===== config.mk =====
export PLATFORM = ihp-sg13g2
export DESIGN_NAME = uart_ldpc_rx_framer
export DESIGN_NICKNAME = d
export VERILOG_FILES = /design/src/rtl/uart_ldpc_pkg.sv /design/src/rtl/uart_os_tick.sv /design/src/rtl/uart_ldpc_rx_framer.sv
export SDC_FILE = /design/constraint.sdc
export NUM_CORES = 1
export LEC_CHECK = 0
export ABC_AREA = 1
export BUFFER_PORTS_ARGS = -buffer_cell sg13g2_buf_1
export CAP_MARGIN = 20
export CELL_PAD_IN_SITES_DETAIL_PLACEMENT = 1
export CELL_PAD_IN_SITES_GLOBAL_PLACEMENT = 1
export CORE_MARGIN = 30
export CORE_UTILIZATION = 47
export CTS_CLUSTER_DIAMETER = 80
export CTS_CLUSTER_SIZE = 5
export DETAILED_ROUTE_END_ITERATION = 6
export HOLD_SLACK_MARGIN = 0.03
export PLACE_DENSITY = 0.81
export SLEW_MARGIN = 20
export SYNTH_ARGS = -nofsm -noshare
export SYNTH_HDL_FRONTEND = slang
export SYNTH_SLANG_ARGS = --single-unit

===== constraint.sdc =====
create_clock -name clk -period 1.4 [get_ports clk]
set_input_delay 0 -clock clk [delete_from_list [all_inputs] [get_ports clk]]
set_output_delay 0 -clock clk [all_outputs]
set_load 0.005 [all_outputs]

===== src/rtl/uart_ldpc_pkg.sv =====
// rtl/uart_ldpc_pkg.sv - shared types and constants for the LDPC UART link
package uart_ldpc_pkg;

    typedef enum logic [2:0] {IDLE, START, DATA, STOP, BREAK} rx_state_e;

    localparam int CW_BITS  = 16;
    localparam int MSG_BITS = 8;

    // Nearest-integer clocks per oversample tick.
    function automatic int calc_div(input int clk_hz, input int baud, input int osr);
        return (clk_hz + (baud * osr) / 2) / (baud * osr);
    endfunction

endpackage


===== src/rtl/uart_os_tick.sv =====
// rtl/uart_os_tick.sv - free-running oversample tick prescaler
module uart_os_tick
    import uart_ldpc_pkg::*;
#(
    parameter int DIV = 651
) (
    input  logic clk,
    input  logic rst_n,
    output logic os_tick
);

    localparam int              CNT_W = (DIV > 1) ? $clog2(DIV) : 1;
    localparam logic [CNT_W-1:0] LAST = CNT_W'(DIV - 1);

    logic [CNT_W-1:0] cnt_q;
    logic [CNT_W-1:0] cnt_d;

    always_comb begin
        cnt_d = (cnt_q == LAST) ? '0 : cnt_q + CNT_W'(1);
    end

    always_ff @(posedge clk) begin
        if (!rst_n) begin
            cnt_q <= '0;
        end else begin
            cnt_q <= cnt_d;
        end
    end

    assign os_tick = (cnt_q == LAST);

endmodule


===== src/rtl/uart_ldpc_rx_framer.sv =====
// rtl/uart_ldpc_rx_framer.sv - oversampled UART receiver delivering 16-bit LDPC codewords
module uart_ldpc_rx_framer
    import uart_ldpc_pkg::*;
#(
    parameter int CLK_HZ    = 100_000_000,
    parameter int BAUD      = 9600,
    parameter int OSR       = 16,
    parameter int DATA_BITS = CW_BITS
) (
    input  logic                 clk,
    input  logic                 rst_n,
    input  logic                 rx,
    output logic [DATA_BITS-1:0] cw_data,
    output logic                 cw_valid,
    input  logic                 cw_ready,
    output logic                 frame_err,
    output logic                 overrun,
    output logic                 busy
);

    localparam int               DIV       = calc_div(CLK_HZ, BAUD, OSR);
    localparam int               TICK_W    = $clog2(OSR);
    localparam int               BIT_W     = $clog2(DATA_BITS);
    localparam logic [TICK_W-1:0] TICK_MID  = TICK_W'(OSR / 2 - 1);
    localparam logic [TICK_W-1:0] TICK_LAST = TICK_W'(OSR - 1);
    localparam logic [BIT_W-1:0]  BIT_LAST  = BIT_W'(DATA_BITS - 1);

    logic                 os_tick;
    logic                 rx_meta_q, rx_s_q;
    rx_state_e            state_q, state_d;
    logic [TICK_W-1:0]    tick_cnt_q, tick_cnt_d;
    logic [BIT_W-1:0]     bit_cnt_q, bit_cnt_d;
    logic [DATA_BITS-1:0] shift_q, shift_d;
    logic [DATA_BITS-1:0] cw_data_q, cw_data_d;
    logic                 cw_valid_q, cw_valid_d;
    logic                 frame_err_q, frame_err_d;
    logic                 overrun_q, overrun_d;

    uart_os_tick #(.DIV(DIV)) u_os_tick (
        .clk     (clk),
        .rst_n   (rst_n),
        .os_tick (os_tick)
    );

    always_comb begin
        state_d     = state_q;
        tick_cnt_d  = tick_cnt_q;
        bit_cnt_d   = bit_cnt_q;
        shift_d     = shift_q;
        cw_data_d   = cw_data_q;
        cw_valid_d  = cw_valid_q;
        frame_err_d = 1'b0;
        overrun_d   = 1'b0;

        if (cw_valid_q && cw_ready) begin
            cw_valid_d = 1'b0;
        end

        if (os_tick) begin
            case (state_q)
                IDLE: begin
                    if (!rx_s_q) begin
                        state_d    = START;
                        tick_cnt_d = '0;
                    end
                end
                START: begin
                    if (tick_cnt_q == TICK_MID) begin
                        tick_cnt_d = '0;
                        bit_cnt_d  = '0;
                        state_d    = rx_s_q ? IDLE : DATA;
                    end else begin
                        tick_cnt_d = tick_cnt_q + TICK_W'(1);
                    end
                end
                DATA: begin
                    if (tick_cnt_q == TICK_LAST) begin
                        tick_cnt_d = '0;
                        shift_d    = {rx_s_q, shift_q[DATA_BITS-1:1]};
                        if (bit_cnt_q == BIT_LAST) begin
                            bit_cnt_d = '0;
                            state_d   = STOP;
                        end else begin
                            bit_cnt_d = bit_cnt_q + BIT_W'(1);
                        end
                    end else begin
                        tick_cnt_d = tick_cnt_q + TICK_W'(1);
                    end
                end
                STOP: begin
                    if (tick_cnt_q == TICK_LAST) begin
                        tick_cnt_d = '0;
                        if (!rx_s_q) begin
                            frame_err_d = 1'b1;
                            state_d     = BREAK;
                        end else if (cw_valid_q && !cw_ready) begin
                            overrun_d = 1'b1;
                            state_d   = IDLE;
                        end else begin
                            // A same-cycle accept frees the hold register, so the load wins.
                            cw_data_d  = shift_q;
                            cw_valid_d = 1'b1;
                            state_d    = IDLE;
                        end
                    end else begin
                        tick_cnt_d = tick_cnt_q + TICK_W'(1);
                    end
                end
                BREAK: begin
                    if (rx_s_q) begin
                        state_d = IDLE;
                    end
                end
                default: state_d = IDLE;
            endcase
        end
    end

    always_ff @(posedge clk) begin
        if (!rst_n) begin
            rx_meta_q   <= 1'b1;
            rx_s_q      <= 1'b1;
            state_q     <= IDLE;
            tick_cnt_q  <= '0;
            bit_cnt_q   <= '0;
            shift_q     <= '0;
            cw_data_q   <= '0;
            cw_valid_q  <= 1'b0;
            frame_err_q <= 1'b0;
            overrun_q   <= 1'b0;
        end else begin
            rx_meta_q   <= rx;
            rx_s_q      <= rx_meta_q;
            state_q     <= state_d;
            tick_cnt_q  <= tick_cnt_d;
            bit_cnt_q   <= bit_cnt_d;
            shift_q     <= shift_d;
            cw_data_q   <= cw_data_d;
            cw_valid_q  <= cw_valid_d;
            frame_err_q <= frame_err_d;
            overrun_q   <= overrun_d;
        end
    end

    assign cw_data   = cw_data_q;
    assign cw_valid  = cw_valid_q;
    assign frame_err = frame_err_q;
    assign overrun   = overrun_q;
    assign busy      = (state_q != IDLE);

endmodule


==> results of run 1 <==
-- how the worst max path moves through the flow --
stage / startpoint / endpoint / slack (ns) / cells past startpoint
after floorplan: u_os_tick.cnt_q[0] / cw_data[0] / 0.38 / 11
after global placement: u_os_tick.cnt_q[9] / cw_data[12] / 0.13 / 9
after detailed placement: u_os_tick.cnt_q[9] / cw_data[13] / 0.006 / 9
after CTS: tick_cnt_q[0] / shift_q[3] / 0.10 / 9
after global routing: state_q[1] / cw_data[13] / 0.005 / 10
final: u_os_tick.cnt_q[9] / cw_data[13] / 0.14 / 10
-- metrics by stage --
| stage | hold slack [ns] | std cells | worst slack (ns) | cell area (sq um) | power (W) |
|---|---|---|---|---|---|
| after detailed placement | 0.170 | 431 | 0.00614 | 5810 | 0.00233 |
| after global routing | 0.196 | 459 | 0.00491 | 6310 | 0.00379 |
| after global placement | 0.155 | 431 | 0.129 | 5810 | 0.00233 |
| after floorplan | 0.0968 | 403 | 0.375 | 5660 | 0.00231 |
| after CTS | 0.185 | 459 | 0.101 | 6300 | 0.00371 |
| final | 0.211 | 459 | 0.136 | 6310 | 0.00369 |
-- worst max-delay path, delay by kind of cell, from the launching register on --
kind,cells,cell delay [ns]
flops,1,0.21
buf+inv,2,0.24
simple gates,8,0.68
-- sequential cells by signal, indices dropped and copies added, names as in the netlist --
name / cells
cw_data: 16
shift_q: 16
u_os_tick.cnt_q: 10
bit_cnt_q: 4
tick_cnt_q: 4
state_q: 3
cw_valid: 1
frame_err: 1
overrun: 1
rx_meta_q: 1
rx_s_q: 1
-- report_power, final --
part           internal (W)  switching [W]
combinational     0.0000160      0.0000477
clock              0.000872       0.000501
sequential          0.00225     0.00000534
-- per-layer routing --
metal   share of wire  track usage
Metal2           0.60        0.124
Metal5              0            0
Metal4         0.0036            0
Metal3           0.40       0.0680
-- cells in the mapped netlist (4+ instances only) --
library cell,instances
dfrbpq_1,58
a21oi_1,35
nor2b_1,5
nand2_1,28
nand3_1,8
inv_1,56
nor3_1,14
buf_8,4
nand2b_1,6
o21ai_1,22
nand2_2,31
nor2_1,58
-- cells by family after synthesis --
group	after synthesis
buffers and inverters	70
flip-flops	58
other	1
AO/OA/AOI/OAI	57
AND/OR/NAND/NOR	160
-- layout make-up --
class	count	area (sq um)	share of cell area
flip-flops and latches	58	2840	0.451
tie cells	58	421	0.0668
inverters	58	323	0.0512
clock buffers	17	392	0.0622
repair buffers	45	388	0.0616
clock inverters	6	32.7	0.00518
multi-input cells	217	1910	0.302
-- what timing repair did --
action | CTS | global route
hold buffers | 3 | 0
setup buffers | 2 | 0
endpoints found under the hold margin | 7 | 0
pin swaps | 1 | 0
setup endpoints to repair | 1 | 1
gates resized for setup | 0 | 1
==> impl_metrics.yaml, run 1 <==
sta:
  finalHoldViolations: 0
  setup_viol: 0
  clock.fmax_mhz: 791
  worst_pin_slew_ns: 0.276
  report.final.slew_viol_count: 0
  period_share: 0.903
  rsz0062_at_grt: "false"
  fin_crit_ns: 1.26
  tns_ns: 0
  finClkSkew_ns: 0.00280
  drv_fanout: 1
  maxSlewHeadroom: 0.890
synth:
  synth_warnings: 1
  avgSynthCellArea_sq_um: 15.2
  syn-cell-area_sq_um: 5250
  yosysTopAreaCellShare: 0.541
  synth_largest_area_cell: "dfrbpq_1"
  synth-xor-area-share: 0
  synth_compound_area_frac: 0.0985
  synthFlopType: "dfrbpq_1"
  ys_seq_elements: 58
  ys_types: 23
  muxShareOfSynthArea: 0
  synthTopCellsByArea: "dfrbpq_1 54%, nor2_1 8.0%, nand2_2 6.4%"
  synth_simple_gate_area_frac: 0.265
  synth_comb_area_leader: "simple AND/OR/NAND/NOR gates"
  seq_area_frac_synth: 0.541
  syn_inst: 346
critical_path:
  rr_endpoint: "cw_data[13]"
  crit_path_end_kind: "flop"
  ff2ff_path_depth: 10
  r2r_start: "u_os_tick.cnt_q[9]"
  slowest_stage: "dfrbpq_1"
  critPathKind: "flop to flop"
  path_common_cell: "nand2_1"
  cp-start-kind: "flop"
  cp_cell_sequence: "nand2_1 > nor3_1 > nand2_2 > nor2_2 > nand3_1 > buf_4 > buf_2 > nand2_1 > nand2_1 > nor2_1"
  path_max_fanout: 8
  reg2reg_slack_ns: 0.14
  required_ns: 1.61
  worst_ep_arrival_time_ns: 1.47
  slowest_delay_ns: 0.21
drt:
  dr.first_iter.drc_count: 97
  ant_nets: 0
  drc: 0
  wl_metal3_microns: 3560
  routed_wl_microns: 8960
  post_drt_wl_per_cell_microns: 19.5
  wl_metal4_microns: 32
  drt_first_pass_iters: 4
  routed_via_density: 4.94
  drt-metal2-wl_microns: 5370
  dr_total_vias: 2266
power_and_ir_drop:
  ir_worst_vdd_mv: 11.9
  p_leak_nw: 256
  p_per_area_nw_per_um2: 585
clock_tree:
  clk_latency_ns: 0.33
  htreeDepth: 4
  cts-root-buf: "buf_4"
  cts.sinks: 58
  cts-buffers-inserted: 17
  cts.clk_slew.worst_paths_ns: 0.03
  clk_path_buf_depth: 2
  tritoncts: "done"
die:
  dieArea_sq_um: 27500
  core_area_sq_um: 10700
  die_w_microns: 166
  rows: 27
  initial_core_util: 0.489
  tap_cells: 0
  die_y_microns: 166
  io_pins: 24
placed_design:
  globalplace.congestion: 0.498
  port_buffers: 23
  dp_hpwl_microns: 6860
cells_and_area:
  antenna_cells: 0
  nFillCells: 771
  final_common_cell: "inv_1"
  layout.cells.most_common_list: "62 x inv_1, 58 x nor2_1, 58 x dfrbpq_1, 58 x tiehi, 35 x a21oi_1"
  utilization: 0.588
  drive_gt1_frac: 0.144
  syn_to_final_growth_pct: 20.1
  nets: 459
hold_path:
  hold_path.class: "input pin to flop"
  holdPathEnd: "rx_meta_q"
  worstHoldPathCells: 3
  holdCritStartpoint: "rx"
global_route:
  grt_use_total: 0.0463
  grt_max_degree: 17
  grt_pass1_vias: 2457
  grt_pass1_wl_microns: 14800
  antenna_found_initial: 0
  overflow: 0
status:
  violations: "max-fanout violations"
  status: "complete, but fails checks"
flow_run:
  cap_violations: 0
(Power assumes the default switching activity.)
==> run 2, diff against run 1 <==
- SETUP_SLACK_MARGIN: not set -> 0.2
==> impl_metrics.yaml, run 2 (synthesis results as in run 1) <==
power_and_ir_drop:
  switching_share: 0.149
  power_switching_w: 0.000549
  intPower_w: 0.00314
  seqPwrFrac: 0.611
  p_leak_nw: 239
  p_per_area_nw_per_um2: 561
  ir_worst_vdd_mv: 12.1
  p_total_w: 0.00369
  power_frac_clock: 0.371
  p_comb_frac: 0.018
sta:
  worst_pin_slew_ns: 0.220
  finalHoldViolations: 0
  tns_ns: 0
  setup_viol: 0
  period_share: 0.850
  finClkSkew_ns: 0.00256
  fin_crit_ns: 1.19
  finalHoldWorstSlack_ns: 0.215
  clock.fmax_mhz: 841
  drv_fanout: 1
  report.final.slew_viol_count: 0
  maxSlewHeadroom: 0.912
  rsz0062_at_grt: "true"
drt:
  drc: 0
  drt-metal2-wl_microns: 5630
  wl_metal3_microns: 3740
  routed_via_density: 4.93
  wl_metal4_microns: 154
  ant_nets: 0
  routed_wl_microns: 9520
  drt_first_pass_iters: 4
  dr.first_iter.drc_count: 101
  dr_total_vias: 2356
  post_drt_wl_per_cell_microns: 19.9
global_route:
  grt_pass1_vias: 2471
  grt_use_total: 0.0469
  grt_pass1_wl_microns: 15000
  overflow: 0
  grt_max_degree: 17
  antenna_found_initial: 0
critical_path:
  critPathKind: "flop to flop"
  critPathCapture: "cw_data[15]"
  cp-start-kind: "flop"
  reg2reg_slack_ns: 0.21
  rr_endpoint: "cw_data[15]"
  crit_path_end_kind: "flop"
  r2r_start: "u_os_tick.cnt_q[9]"
  startpoint: "u_os_tick.cnt_q[9]"
  required_ns: 1.61
  ff2ff_path_depth: 11
  path_max_fanout: 6
  worst_ep_arrival_time_ns: 1.40
cells_and_area:
  final_common_cell: "tiehi"
  utilization: 0.613
  syn_to_final_growth_pct: 25.2
  drive_gt1_frac: 0.201
  layout.cells.most_common_list: "58 x tiehi, 57 x inv_1, 52 x nor2_1"
  antenna_cells: 0
  nets: 478
die:
  tap_cells: 0
  initial_core_util: 0.489
  rows: 27
  io_pins: 24
  dieArea_sq_um: 27500
  die_y_microns: 166
  die_w_microns: 166
  core_area_sq_um: 10700
placed_design:
  dp_hpwl_microns: 6860
  globalplace.congestion: 0.498
  port_buffers: 23
clock_tree:
  htreeDepth: 4
  cts.sinks: 58
  cts-buffers-inserted: 17
  cts.clk_slew.worst_paths_ns: 0.03
  tritoncts: "done"
  cts-root-buf: "buf_4"
  clk_path_buf_depth: 2
  clk_latency_ns: 0.33
status:
  status: "complete, but fails checks"
  violations: "max-fanout violations"
hold_path:
  hold_path.class: "input pin to flop"
flow_run:
  cap_violations: 0
## run 2: power by group through the flow
stage / logic [W] / registers [W] / clock network [W]
floorplan: 0.0000434 / 0.00227 / 0
global placement: 0.0000542 / 0.00227 / 0
detailed placement: 0.0000550 / 0.00227 / 0
CTS: 0.0000605 / 0.00225 / 0.00140
global route: 0.0000761 / 0.00225 / 0.00146
finish: 0.0000660 / 0.00225 / 0.00137
## run 2: timing repair
| action | in CTS | in global routing |
|---|---|---|
| setup buffers | 6 | 15 |
| hold endpoints to repair | 7 | 0 |
| pin swaps | 2 | 10 |
| setup endpoints to repair | 28 | 46 |
| gates resized for setup | 4 | 33 |
| hold buffers | 3 | 0 |
## run 2: worst min path at each step
stage | from | to | slack (ns) | cells past startpoint
2_1_floorplan | rx | rx_meta_q | 0.1 | 1
3_3_place_gp | rx | rx_meta_q | 0.15 | 2
3_5_place_dp | rx | rx_meta_q | 0.17 | 2
4_1_cts | rx | rx_meta_q | 0.19 | 3
5_1_grt | rx | rx_meta_q | 0.20 | 3
6_report | rx | rx_meta_q | 0.22 | 3
## run 2: worst max-delay path, stage by stage (launching register included)
cell and delay (ns):
dfrbpq_1 0.22, nand2_1 0.09, nor3_2 0.09, nand2_2 0.09
nor2_2 0.10, nand3_1 0.09, buf_4 0.11, buf_1 0.07
buf_2 0.08, nand2_2 0.03, nand2_2 0.05, nor2_2 0.05
## run 2: through the flow
stage                     cells  setup slack (ns)  cell area [sq um]
after floorplan             403             0.375               5660
after global placement      431             0.129               5810
after detailed placement    431           0.00614               5810
after CTS                   463             0.196               6350
after global routing        478             0.139               6570
final                       478             0.211               6570
## run 2: cell type report
class                           instances  area [sq um]
Clock buffer                           17           392
Clock inverter                          6          32.7
Fill cell                             765          4150
Inverter                               58           332
Multi-Input combinational cell        217          1960
Sequential cell                        58          2860
Tie cell                               58           421
Timing Repair Buffer                   64           575
## run 2: per-layer routing
metal	up-vias	GRT usage	share of wire
Metal5	-	0	0
Metal4	0	0.000636	0.016
Metal3	32	0.0687	0.39
Metal2	998	0.125	0.59
Metal1	1326	-	-
==> run 3, diff against run 2 <==
- clock period: 1.4 -> 1.1 ns (I/O delays scaled with it)
==> impl_metrics.yaml, run 3 (synthesis results as in run 1) <==
critical_path:
  crit_path_end_kind: "flop"
  cp-start-kind: "flop"
  reg2reg_slack_ns: -0.17
  r2r_start: "u_os_tick.cnt_q[9]"
  rr_endpoint: "cw_data[4]"
  worst_ep_arrival_time_ns: 1.48
  required_ns: 1.31
  ff2ff_path_depth: 10
  critPathKind: "flop to flop"
  path_max_fanout: 6
drt:
  routed_via_density: 5.64
  routed_wl_microns: 14600
  post_drt_wl_per_cell_microns: 27.8
  drc: 0
  dr.first_iter.drc_count: 206
  drt_first_pass_iters: 4
  ant_nets: 0
  dr_total_vias: 2961
clock_tree:
  htreeDepth: 4
  clk_path_buf_depth: 2
  clk_latency_ns: 0.34
  tritoncts: "done"
  cts-root-buf: "buf_4"
  cts-buffers-inserted: 17
  cts.clk_slew.worst_paths_ns: 0.04
  cts.sinks: 58
sta:
  finClkSkew_ns: 0.00902
  rsz0062_at_grt: "true"
  drv_fanout: 1
  report.final.slew_viol_count: 0
  period_share: 1.16
  worst_slack_ns: -0.173
  fin_crit_ns: 1.27
  maxSlewHeadroom: 0.907
  clock.fmax_mhz: 786
  worst_pin_slew_ns: 0.234
  setup_viol: 55
  finalHoldWorstSlack_ns: 0.197
  finalHoldViolations: 0
die:
  die_y_microns: 166
  dieArea_sq_um: 27500
  core_area_sq_um: 10700
  rows: 27
  tap_cells: 0
  io_pins: 24
  die_w_microns: 166
  initial_core_util: 0.489
cells_and_area:
  drive_gt1_frac: 0.309
  nFillCells: 713
  syn_to_final_growth_pct: 41.8
  nets: 516
  layout.cells.most_common_list: "83 x buf_1, 58 x tiehi, 57 x inv_1"
  final_common_cell: "buf_1"
  antenna_cells: 0
  finalInstanceArea_sq_um: 7450
global_route:
  grt_use_total: 0.0629
  grt_max_degree: 17
  antenna_found_initial: 0
  grt_pass1_vias: 2861
  grt_pass1_wl_microns: 19700
  overflow: 0
placed_design:
  post_dp_cell_area_sq_um: 6160
  dp_hpwl_microns: 7320
  port_buffers: 23
  globalplace.congestion: 0.494
power_and_ir_drop:
  p_leak_nw: 192
  p_per_area_nw_per_um2: 657
  p_comb_frac: 0.023
  power_frac_clock: 0.391
  ir_worst_vdd_mv: 5.23
  switching_share: 0.163
  power_switching_w: 0.000798
  p_total_w: 0.00489
  seqPwrFrac: 0.586
  intPower_w: 0.00409
flow_run:
  cap_violations: 0
hold_path:
  hold_path.class: "input pin to flop"
  holdCritStartpoint: "rx"
  worstHoldPathCells: 3
  holdPathEnd: "rx_meta_q"
status:
  status: "complete, but fails checks"
  violations: "max-fanout violations, negative setup slack"
[run 3: cell count changes in the layout (fill, tap and decap cells not counted), sizes merged]
cell,delta
buf,+47
[run 3: cell type report]
cell class / instances / area (sq um) / share of cell area
Clock buffer: 26 / 457 / 0.0614
Sequential cell: 58 / 2860 / 0.384
Timing Repair Buffer: 102 / 1120 / 0.151
Clock inverter: 6 / 32.7 / 0.00438
Inverter: 58 / 339 / 0.0456
Multi-Input combinational cell: 217 / 2220 / 0.297
Tie cell: 58 / 421 / 0.0565
[run 3: worst max-delay path by stage]
stage | depth (start not counted) | to | startpoint
floorplan | 11 | cw_data[0] | u_os_tick.cnt_q[0]
global placement | 11 | cw_data[10] | u_os_tick.cnt_q[0]
detailed placement | 10 | cw_data[11] | u_os_tick.cnt_q[0]
CTS | 11 | cw_data[13] | u_os_tick.cnt_q[2]
global route | 10 | state_q[2] | state_q[1]
finish | 10 | cw_data[4] | u_os_tick.cnt_q[9]
[run 3: per-layer routing]
metal,vias up,GRT usage,wire length (microns)
Metal5,-,0,0
Metal4,2,0.00143,1250
Metal3,136,0.0818,5370
Metal2,1406,0.180,7960
Metal1,1417,-,-
[run 3: power by group through the flow]
stage | clock [W] | combinational, W | sequential [W]
after global routing | 0.00203 | 0.000124 | 0.00286
after floorplan | 0 | 0.0000557 | 0.00289
after detailed placement | 0 | 0.0000787 | 0.00289
final | 0.00191 | 0.000112 | 0.00287
after CTS | 0.00191 | 0.0000945 | 0.00287
after global placement | 0 | 0.0000763 | 0.00289
[run 3: through the flow]
stage / TNS (ns) / cells / util / setup WS (ns)
2_1_floorplan: 0 / 403 / - / 0.0793
3_3_place_gp: -0.0669 / 466 / 0.574 / -0.0313
3_5_place_dp: -0.407 / 466 / 0.574 / -0.0455
4_1_cts: -1.18 / 517 / 0.672 / -0.0837
5_1_grt: -8.57 / 525 / 0.694 / -0.301
6_report: -4.60 / 525 / 0.694 / -0.173
[run 3: what timing repair did]
| item | 4_1_cts | 5_1_grt |
|---|---|---|
| endpoints found under the hold margin | 10 | 0 |
| setup buffers | 16 | 8 |
| pin swaps | 10 | 18 |
| hold buffers | 3 | 0 |
| setup endpoints to repair | 57 | 57 |
| resized for setup | 59 | 37 |
| cloned | 0 | 0 |
[run 3: critical path, stage by stage, from the launching register on]
cell and delay (ns):
dfrbpq_2 0.20, nand2_2 0.07, nor3_2 0.12, nand2_2 0.12, nor2_2 0.10, nand3_1 0.14, buf_8 0.13, buf_4 0.10
nand2_2 0.04, nand2_2 0.06, nor2_1 0.06
